--- src/rtl/gtech_skid_reg.sv ---
// Two-entry skid register: MAIN drives Q directly, SKID absorbs one word when downstream stalls.
// Optional QN (~Q) output when GTECH_SKID_QN_EN is defined.
//
// state    | meaning
// ---------+-----------------------------------------------
// ST_EMPTY | no word held, Q_VALID=0, D_READY=1
// ST_BUSY  | MAIN holds one word, Q_VALID=1, D_READY=1
// ST_FULL  | MAIN and SKID both hold words, D_READY=0
module gtech_skid_reg #(
  parameter int WIDTH = 8
) (
  input  logic             CP,
  input  logic             CLR,
  input  logic [WIDTH-1:0] D,
  input  logic             D_VALID,
  output logic             D_READY,
  output logic [WIDTH-1:0] Q,
  output logic             Q_VALID,
  input  logic             Q_READY
`ifdef GTECH_SKID_QN_EN
  ,
  output logic [WIDTH-1:0] QN
`endif
);

  typedef enum logic [1:0] {
    ST_EMPTY = 2'd0,
    ST_BUSY  = 2'd1,
    ST_FULL  = 2'd2
  } state_t;

  state_t           state;
  logic [WIDTH-1:0] main_r;
  logic [WIDTH-1:0] skid_r;
  logic             q_valid_r;
  logic             ready_r;

  always_ff @(posedge CP or posedge CLR) begin
    if (CLR) begin
      state     <= ST_EMPTY;
      main_r    <= '0;
      skid_r    <= '0;
      q_valid_r <= 1'b0;
      ready_r   <= 1'b1;
    end else begin
      case (state)
        ST_EMPTY: begin
          if (D_VALID) begin
            main_r    <= D;
            state     <= ST_BUSY;
            q_valid_r <= 1'b1;
          end
        end
        ST_BUSY: begin
          if (D_VALID && Q_READY) begin
            main_r <= D;
          end else if (D_VALID) begin
            skid_r  <= D;
            state   <= ST_FULL;
            ready_r <= 1'b0;
          end else if (Q_READY) begin
            // MAIN keeps its stale word; Q is ignored while Q_VALID is low
            state     <= ST_EMPTY;
            q_valid_r <= 1'b0;
          end
        end
        ST_FULL: begin
          if (Q_READY) begin
            main_r  <= skid_r;
            state   <= ST_BUSY;
            ready_r <= 1'b1;
          end
        end
        default: begin
          state     <= ST_EMPTY;
          q_valid_r <= 1'b0;
          ready_r   <= 1'b1;
        end
      endcase
    end
  end

  // CLR gates ready directly so it drops and recovers without waiting for an edge
  assign D_READY = ready_r & ~CLR;
  assign Q       = main_r;
  assign Q_VALID = q_valid_r;

`ifdef GTECH_SKID_QN_EN
  assign QN = ~main_r;
`endif

endmodule

--- config.mk ---
export PLATFORM = asap7
export DESIGN_NAME = gtech_skid_reg
export DESIGN_NICKNAME = d
export VERILOG_FILES = /design/src/rtl/gtech_skid_reg.sv
export SDC_FILE = /design/constraint.sdc
export NUM_CORES = 1
export LEC_CHECK = 0
export ABC_CLOCK_PERIOD_IN_PS = 215
export BUFFER_PORTS_ARGS = -buffer_cell BUFx2_ASAP7_75t_R
export CELL_PAD_IN_SITES_DETAIL_PLACEMENT = 1
export CELL_PAD_IN_SITES_GLOBAL_PLACEMENT = 1
export CORE_MARGIN = 1
export CORE_UTILIZATION = 35
export CORNER = BC
export DETAILED_ROUTE_END_ITERATION = 10
export MAX_ROUTING_LAYER = M5
export PLACE_DENSITY = 0.71
export SETUP_SLACK_MARGIN = 50.0
export SYNTH_ARGS = -nofsm -noshare
export SYNTH_HDL_FRONTEND = slang
export SYNTH_SLANG_ARGS = --single-unit
--- constraint.sdc ---
# times in ps, capacitances in fF
create_clock -name CP -period 215 [get_ports CP]
set_clock_uncertainty 5 [all_clocks]
set_input_delay 43 -clock CP [delete_from_list [all_inputs] [get_ports CP]]
set_output_delay 43 -clock CP [all_outputs]
set_load 5 [all_outputs]
==> impl_results.md, run 1 <==
- Status: finished clean
- Initial Utilization: 0.367
- Fillers: 336
- Largest net degree at the start of global routing: 20
- Post-DR vias/cell: 5.84
- Die area: 81.8 um2
- DR WL/cell: 1.77 um
- Port Buffer Count: 21
- Worst-skew pair later-pin latency: 35 ps
- RSZ-0062 raised after global routing: true
- Ports: 22
- Hold Buf Count CTS: 0
- ANT nets after route: 0
- Rel. slew slack: 0.781
- M4 WL: 24 um
- Logic gate share of total power: 0.498
- Cell Pwr Density: 27,300 mW/mm2
- Worst-Margin Slew: 70.0 ps
- Grt total ovfl: 0
- TritonCTS clock tree: built
- M2 wire length: 161 um
- Layout overhead on the synthesized area: 31.2%
- Sequential share of power: 0.364
- Yosys Warn Count: 1
- Layout cell share with drive strength beyond 1: 0.415
- Via count: 1,319
- CP startpoint kind: flip-flop
- Peak supply drop: 3.99 mV
- Vias in the first global route: 1,264
- Period utilization: 0.765
- Antenna diode count: 0
- CP arrival: 192 ps
- Die width: 9.05 um
- Sequential fraction of the synthesis area: 0.436
- Inserted Clock Buffers: 3
- Row count: 25
- Fmax: 6.08 GHz
- DR top layer: M5
- CP startpoint: state[1]
- HPWL Detailed: 296 um
- Worst EP required: 243 ps
- Clk pwr share: 0.138
- GRT Util Overall: 0.0844
- DIE HEIGHT: 9.05 um
- First-pass GRT wire length: 638 um
- Crit Path Max Fanout: 8
- Netlist cell types: 17
- Sw frac: 0.373
- Clock transition at path regs: 27 ps
- Final Hold Fails: 0
- H-tree depth: 1
- Clock Path Buffers: 2
- Mapped Cells: 119
- Total of max-cap violations: 0
- Reg2Reg Depth: 3
- Static leakage: 9.68 nW
- M3 wire length: 203 um
- TNS Setup: 0 ps
- DRC errors left: 0
- CORE AREA: 47.4 um2
- Worst r2r src: state[1]
- Sw Pwr: 0.000232 W
- Sink Count: 20
- Placer's final routability congestion estimate: 0.506
- WS Path Type: flip-flop to flip-flop
- Pint: 0.000390 W
- Synth Register Bits: 20
- Initial DRC count: 27
- Final setup violation count: 0
- Root Buffer: BUFx2
- CP Capture Type: flip-flop
- Nets: 189
- Crit path time final: 164 ps
- Final wirelength: 400 um
- Post-Syn Area: 17.4 um2
- Final core utilization: 0.481
- Worst hold path class: input port to async pin
- TritonRoute pass-1 iters: 2
- Final Max Slew Viols: 0
- Mean Syn Cell Area: 0.146 um2
[state kept, by name, indices dropped and copies added (netlist names)]
| name | flops |
|---|---|
| Q_VALID | 1 |
| skid_r | 8 |
| ready_r | 1 |
| Q | 8 |
| state | 2 |
[cells in the final DEF, fill, tap and decap left out]
cell type    instances
AO31x2               8
AND3x1               1
NOR2x1               2
AND2x2               1
BUFx3               23
AO21x1               9
TIEHIx1             20
BUFx2               21
NAND2x1              2
INVx2                1
OR2x2                2
DFFASRHQNx1         20
OA211x2              3
OR3x1               18
BUFx8                1
INVx1               22
OA21x2              12
AO21x2               1
AOI211x1             8
OAI22x1              1
[synthesized netlist by cell type, drive strengths merged]
master     number  area, um2
AO31            8       1.87
OR3            18       1.57
OR2             2      0.175
AOI211          8       1.40
OA21           12       1.22
OA211           2      0.233
OAI22           1      0.146
NOR2            2      0.175
DFFASRHQN      20       7.58
AND3            1     0.0875
TIEHI           1     0.0437
BUF             8      0.729
AO21           10      0.875
AND2            1     0.0875
INV            23       1.01
NAND2           2      0.175
[worst max-delay path, stage by stage, from the launching register on]
cell and delay [ps]:
DFFASRHQNx1 60, OA211x2 43, AO21x2 34, AO31x2 17
[cell families (layout without fill, tap and decap cells)]
kind of cell           Yosys count  count (layout)  synth area share
AO/OA/AOI/OAI                   41              42             0.331
AND/OR/NAND/NOR                 26              26             0.131
other                            1              20           0.00252
flip-flops                      20              20             0.436
buffers and inverters           31              68            0.0998
[stage by stage]
step                      setup WS (ps)  hold slack (ps)  cells  instance area, um2  power [W]
after floorplan                    59.5             40.2    138                18.2   0.000442
after global placement             29.7             42.6    206                20.9   0.000485
after detailed placement           24.8             43.8    206                20.9   0.000491
after CTS                          51.5             14.9    217                22.0   0.000592
after global routing               47.3             13.2    226                22.8   0.000646
final                              50.5             14.3    226                22.8   0.000622
[final timing paths]
check / endpoint / slack [ps]
worst max-delay path: Q[3] / 51
worst min-delay path: state[1] / 14
worst max register to register: Q[3] / 51
worst min register to register: skid_r[1] / 45
max in group asynchronous: Q[1] / 139
min in group CP: Q[6] / 28
[area by class of cell]
class | count | area (um2) | share of cell area
tie cells | 20 | 0.875 | 0.0384
clock buffers | 4 | 0.394 | 0.0173
well taps | 50 | 1.46 | 0.0639
flip-flops and latches | 20 | 7.58 | 0.332
multi-input cells | 68 | 8.15 | 0.357
repair buffers | 41 | 3.32 | 0.146
inverters | 23 | 1.02 | 0.0448
[routing by layer]
layer	global-route usage	up-vias
M1	-	500
M2	0.148	749
M3	0.128	55
M4	0.0167	15
M5	0.0234	0
M6	-	0
M7	-	-
[timing repair]
action | CTS | global route
endpoints found under the setup margin | 19 | 23
gates resized for setup | 1 | 4
endpoints found under the hold margin | 0 | 0
pin swaps | 1 | 1
setup buffers | 6 | 9
gates cloned | 1 | 0
[power groups by stage]
stage	logic [W]	registers [W]	clock network (W)
floorplan	0.000212	0.000230	0
global placement	0.000249	0.000236	0
detailed placement	0.000253	0.000238	0
CTS	0.000274	0.000231	0.0000866
global route	0.000324	0.000229	0.0000924
finish	0.000310	0.000226	0.0000856
(Power assumes the default switching activity.)
==> run 2: changes to the inputs <==
--- a/config.mk
+++ b/config.mk
@@ -5,7 +5,8 @@
 export SDC_FILE = /design/constraint.sdc
 export NUM_CORES = 1
 export LEC_CHECK = 0
-export ABC_CLOCK_PERIOD_IN_PS = 215
+export ABC_AREA = 1
+export ABC_CLOCK_PERIOD_IN_PS = 150
 export BUFFER_PORTS_ARGS = -buffer_cell BUFx2_ASAP7_75t_R
 export CELL_PAD_IN_SITES_DETAIL_PLACEMENT = 1
 export CELL_PAD_IN_SITES_GLOBAL_PLACEMENT = 1
@@ -14,7 +15,7 @@
 export CORNER = BC
 export DETAILED_ROUTE_END_ITERATION = 10
 export MAX_ROUTING_LAYER = M5
-export PLACE_DENSITY = 0.71
+export PLACE_DENSITY = 0.72
 export SETUP_SLACK_MARGIN = 50.0
 export SYNTH_ARGS = -nofsm -noshare
 export SYNTH_HDL_FRONTEND = slang
==> constraint.sdc (replaced) <==
# times in ps, capacitances in fF
create_clock -name CP -period 150 [get_ports CP]
set_clock_uncertainty 5 [all_clocks]
set_input_delay 30 -clock CP [delete_from_list [all_inputs] [get_ports CP]]
set_output_delay 30 -clock CP [all_outputs]
set_load 5 [all_outputs]
==> run 2 against run 1 <==
Compared with the run above:
- the flow now finishes with violations (negative setup slack)
- clock power increased by 43%
- sequential share of layout area decreased by 4.8 points
- register-to-register slack got worse by 63 ps
- worst setup slack got worse by 63 ps
- synthesized area increased by 6.5%
- clock-buffer cell count unchanged
- final cell count increased by 10%
- via count increased by 0.30%
- critical path depth increased by 2
- die area increased by 5.0%
- total power increased by 130%
==> impl_results.md, run 2 <==
- Worst setup margin: -12.1 ps
- Status: finished with violations
- CP arrival: 179 ps
- M3 wire length: 195 um
- GRT Util Overall: 0.0715
- Initial Utilization: 0.364
- First-pass GRT wire length: 612 um
- Worst-Margin Slew: 72.3 ps
- Crit Path Max Fanout: 7
- Grt total ovfl: 0
- Crit path time final: 162 ps
- Root Buffer: BUFx2
- Rel. slew slack: 0.774
- Initial DRC count: 22
- Layout overhead on the synthesized area: 44.3%
- CP Capture Type: flip-flop
- Synth Flop Type: DFFASRHQNx1
- M4 WL: 17 um
- Post-DR vias/cell: 5.31
- TritonRoute pass-1 iters: 2
- DR WL/cell: 1.45 um
- Peak supply drop: 9.07 mV
- Biggest area consumer among synthesized cells: DFFASRHQNx1
- Yosys Warn Count: 1
- CP max-delay cell: DFFASRHQNx1
- Static leakage: 14.3 nW
- Pre-CTS setup slack: -8.35 ps
- ANT nets after route: 0
- Worst-skew pair later-pin latency: 34 ps
- Post-DP Area: 23.4 um2
- Cell Pwr Density: 54,500 mW/mm2
- Sink Count: 20
- Bufs and invs on worst path: 2
- DIE HEIGHT: 9.27 um
- Final wirelength: 362 um
- Hold WS: 0.756 ps
- CP delay by family, top: flip-flops
- Post-synth top area share: 0.410
- M2 wire length: 136 um
- Period utilization: 1.08
- Commonest non-fill, non-tap cell in the layout: OAI21x1
- Worst r2r src: state[0]
- Clock Path Buffers: 2
- Post-Syn Area: 18.5 um2
- Top cells by area, synth: DFFASRHQNx1 (41%), OAI21x1 (22%), NAND3x1 (7.8%), NAND2x2 (6.3%), NAND2x1 (4.7%)
- Fmax: 6.17 GHz
- Row count: 26
- CP startpoint: state[0]
- Mapped Cells: 121
- Final setup violation count: 18
- Ports: 22
- Die area: 85.9 um2
- HPWL Detailed: 284 um
- Clock transition at path regs: 26 ps
- Final core utilization: 0.526
- Final instance area: 26.7 um2
- Total of max-cap violations: 0
- Vias in the first global route: 1,354
- Die width: 9.27 um
- DRC errors left: 0
- Most frequent cell after synthesis: OAI21x1
- RSZ-0062 raised after global routing: true
- Worst stage delay on the critical path: 58 ps
- Via count: 1,323
- TritonCTS clock tree: built
- Inserted Clock Buffers: 3
- Port Buffer Count: 21
- Power, Total: 0.00145 W
- Antenna diode count: 0
- Final Max Slew Viols: 0
- WS Path Type: flip-flop to flip-flop
- Sequential fraction of the synthesis area: 0.410
- Worst EP required: 167 ps
- Crit path cell chain: INVx4 > AND4x2 > BUFx6f > NAND2x2 > OAI21x1
- Most frequent cells in the layout: OAI21x1 (35), BUFx3 (29), DFFASRHQNx1 (20), TIEHIx1 (20), BUFx2 (18)
- Ys async rst share: 1.00
- CP startpoint kind: flip-flop
- Final Hold Fails: 0
- Synth Register Bits: 20
- Placer's final routability congestion estimate: 0.509
- Mean Syn Cell Area: 0.153 um2
- Nets: 210
- Layout cell share with drive strength beyond 1: 0.472
- Netlist cell types: 23
- H-tree depth: 1
- Failing checks: negative setup slack
- Worst hold path class: input port to flip-flop
- CORE AREA: 50.8 um2
- Min-delay src: D[4]
- Top cells by count, synth: OAI21x1 (35), DFFASRHQNx1 (20), INVx1 (13)
- Largest net degree at the start of global routing: 12
run 2: stage by stage:
stage / std cells / setup TNS (ps)
2_1_floorplan: 140 / -168
3_3_place_gp: 222 / -72.8
3_5_place_dp: 222 / -108
4_1_cts: 242 / -176
5_1_grt: 249 / -245
6_report: 249 / -178
run 2: layout make-up:
type | count | area (um2)
timing repair buffer | 58 | 5.67
tie | 20 | 0.875
tap | 52 | 1.52
sequential | 20 | 7.58
clock buffer | 4 | 0.394
inverter | 17 | 0.948
multi-input combinational | 78 | 9.71
fill | 354 | 24.1
run 2: worst paths after layout:
| check | end | slack (ps) | cells past startpoint |
|---|---|---|---|
| min in group asynchronous | state[1] | 3 | 2 |
| worst min register to register | skid_r[7] | 36 | 1 |
| worst max register to register | skid_r[7] | -12 | 5 |
| max in group asynchronous | Q[5] | 88 | 3 |
| worst max-delay path | skid_r[7] | -12 | 5 |
| worst min-delay path | skid_r[4] | 0.8 | 3 |
run 2: kinds of logic after synthesis:
| logic type | Yosys count | synth area share |
|---|---|---|
| other | 1 | 0.00236 |
| buffers and inverters | 23 | 0.0938 |
| AND/OR/NAND/NOR | 36 | 0.242 |
| AO/OA/AOI/OAI | 41 | 0.252 |
| flip-flops | 20 | 0.410 |
run 2: what timing repair did:
action,4_1_cts,5_1_grt
setup endpoints to repair,30,30
setup buffers,13,4
pin swaps,16,20
gates resized for setup,28,7
hold buffers,1,3
cloned,2,0
hold endpoints to repair,1,3
run 2: worst register-to-register path: cells and delay by family, from the launching register on:
family	cells	stage delay, ps
simple gates	2	44
buf+inv	2	37
compound gates	1	5
flops	1	58
run 2: per-layer routing:
metal  vias up  share of wire  track usage
M5           0          0.033       0.0173
M4          17          0.047       0.0113
M2         734           0.38        0.121
M1         526              -            -
M6           0              0            -
M3          46           0.54        0.116
M7           -              0            -
run 2: power breakdown:
group	switching, W	leakage (nW)	internal (W)	total [W]
logic	0.000498	11.8	0.000415	0.000913
clock network	0.0000652	0.283	0.0000572	0.000122
registers	0.0000776	2.30	0.000341	0.000419
total	0.000641	14.3	0.000813	0.00145
==> run 3: changes to the inputs <==
--- a/config.mk
+++ b/config.mk
@@ -5,7 +5,7 @@
 export SDC_FILE = /design/constraint.sdc
 export NUM_CORES = 1
 export LEC_CHECK = 0
-export ABC_AREA = 1
+export ABC_AREA = 0
 export ABC_CLOCK_PERIOD_IN_PS = 150
 export BUFFER_PORTS_ARGS = -buffer_cell BUFx2_ASAP7_75t_R
 export CELL_PAD_IN_SITES_DETAIL_PLACEMENT = 1
@@ -15,7 +15,7 @@
 export CORNER = BC
 export DETAILED_ROUTE_END_ITERATION = 10
 export MAX_ROUTING_LAYER = M5
-export PLACE_DENSITY = 0.72
+export PLACE_DENSITY = 0.73
 export SETUP_SLACK_MARGIN = 50.0
 export SYNTH_ARGS = -nofsm -noshare
 export SYNTH_HDL_FRONTEND = slang
==> run 3 against run 2 <==
Compared with the run above:
- the run now ends clean
- non-clock buffer count decreased by 7
- final cell count shrank 4.8%
- sequential share of layout area increased by 2.4 points
- register-to-register slack improved by 12 ps
- clock-buffer cell count is 1 lower
- first-iteration DRC count is 27% lower
- fmax grew 8.3%
- wire length up 14%
- die area decreased by 4.8%
- critical endpoint is now Q[7]
- highest routed layer unchanged
==> impl_results.md, run 3 (same netlist as run 1, synthesis figures left out) <==
- Status: finished clean
- First-pass GRT wire length: 677 um
- TritonCTS clock tree: built
- Commonest non-fill, non-tap cell in the layout: BUFx3
- Via count: 1,377
- Post-placement cell count: 215
- WS Path Type: flip-flop to flip-flop
- Inserted Clock Buffers: 3
- Fillers: 345
- Rel. slew slack: 0.859
- Final Hold Fails: 0
- Worst-Margin Slew: 45.1 ps
- CP startpoint kind: flip-flop
- Port Buffer Count: 21
- Initial Utilization: 0.367
- Clock transition at path regs: 28 ps
- Cell Pwr Density: 37,800 mW/mm2
- Worst-skew pair later-pin latency: 36 ps
- Worst EP required: 168 ps
- GRT Util Overall: 0.0889
- RSZ-0062 raised after global routing: true
- R2R setup slack: 0.3 ps
- DIE HEIGHT: 9.05 um
- Most frequent cells in the layout: BUFx3 (30), INVx1 (21), DFFASRHQNx1 (20), TIEHIx1 (20), OR3x1 (18)
- Static leakage: 11.7 nW
- Initial DRC count: 16
- Largest net degree at the start of global routing: 18
- Row count: 25
- Total of max-cap violations: 0
- Layout overhead on the synthesized area: 41.5%
- CP max-delay cell: DFFASRHQNx1
- Sink Count: 20
- Post-DP Area: 22.2 um2
- Root Buffer: BUFx2
- Final Max Slew Viols: 0
- CP arrival: 168 ps
- ANT nets after route: 0
- Final wirelength: 412 um
- Placer's final routability congestion estimate: 0.525
- Fmax: 6.68 GHz
- Worst r2r dst: Q[7]
- Post-DR vias/cell: 5.81
- CP delay by family, top: compound AO/OA/AOI/OAI gates
- Final setup violation count: 0
- Final cell count without fillers: 237
- Die width: 9.05 um
- HPWL Detailed: 289 um
- CP Capture Type: flip-flop
- Bufs and invs on worst path: 1
- Crit Path Max Fanout: 5
- Final instance area: 24.6 um2
- Worst stage delay on the critical path: 49 ps
- Peak supply drop: 5.60 mV
- TritonRoute pass-1 iters: 2
- Nets: 200
- Clock Path Buffers: 2
- DR WL/cell: 1.74 um
- Antenna diode count: 0
- Crit path cell chain: OA211x2 > BUFx6f > AOI211x1 > AO31x2
- H-tree depth: 1
- Grt total ovfl: 0
- Vias in the first global route: 1,428
- CORE AREA: 47.4 um2
- Die area: 81.8 um2
- Ports: 22
- Worst hold path class: input port to async pin
- DRC errors left: 0
- Reg2Reg Depth: 4
- Crit path time final: 150 ps
- Worst r2r src: state[1]
- Layout cell share with drive strength beyond 1: 0.465
- Critical path depth: 4
- Period utilization: 0.998
-- run 3: cell types whose count changed in the layout (fill, tap and decap cells not counted), sizes merged, moves of 9 or more --
cell | before | now
NAND2 | 18 | 2
NAND3 | 9 | 0
OA21 | 2 | 12
OAI21 | 35 | 0
OR3 | 0 | 18
-- run 3: worst max-delay path by stage --
stage                 to  startpoint  slack (ps)
6_report            Q[7]    state[1]         0.3
3_5_place_dp   skid_r[1]    state[0]          -8
2_1_floorplan       Q[0]    state[0]          -5
3_3_place_gp   skid_r[3]    state[0]          -5
5_1_grt             Q[6]    state[0]          -4
4_1_cts             Q[6]    state[1]         0.1
-- run 3: per-stage QoR --
stage | worst slack, ps | hold slack, ps | util | power [W] | setup TNS [ps]
global placement | -4.71 | 35.6 | 0.468 | 0.000734 | -38.8
CTS | 0.149 | 0.126 | 0.516 | 0.000924 | 0
floorplan | -4.91 | 38.5 | - | 0.000638 | -39.3
detailed placement | -7.69 | 36.0 | 0.468 | 0.000739 | -67.7
global route | -4.06 | 0.452 | 0.519 | 0.000962 | -24.9
finish | 0.339 | 0.729 | 0.519 | 0.000930 | 0
-- run 3: timing repair --
action	in CTS	in global routing
gates resized for setup	21	1
pin swaps	6	8
cloned	3	0
hold endpoints to repair	3	0
hold buffers	1	0
endpoints found under the setup margin	30	30
setup buffers	13	1
-- run 3: layer usage --
metal  routed length (um)  global-route usage  part of all wire
M7                      0                   -                 0
M6                      0                   -                 0
M5                     16              0.0245             0.039
M4                     28              0.0151             0.068
M3                    213               0.147              0.52
M2                    154               0.143              0.37
-- run 3: cell type report --
type                       count  area [um2]  share of cell area
clock inverter                 1      0.0729             0.00296
sequential                    20        7.58               0.308
inverter                      23        1.06              0.0433
multi-input combinational     69        8.51               0.346
tap                           50        1.46              0.0593
tie                           20       0.875              0.0356
clock buffer                   3       0.219             0.00889
timing repair buffer          51        4.81               0.196
-- run 3: where the power goes --
group / internal, W / switching (W) / total [W]
Sequential: 0.000287 / 0.0000345 / 0.000322
Combinational: 0.000258 / 0.000251 / 0.000509
Clock: 0.0000311 / 0.0000682 / 0.0000993
Total: 0.000577 / 0.000353 / 0.000930
-- run 3: worst min-delay path: stages --
cell and delay [ps]:
BUFx2 12, BUFx2 13, INVx1 13
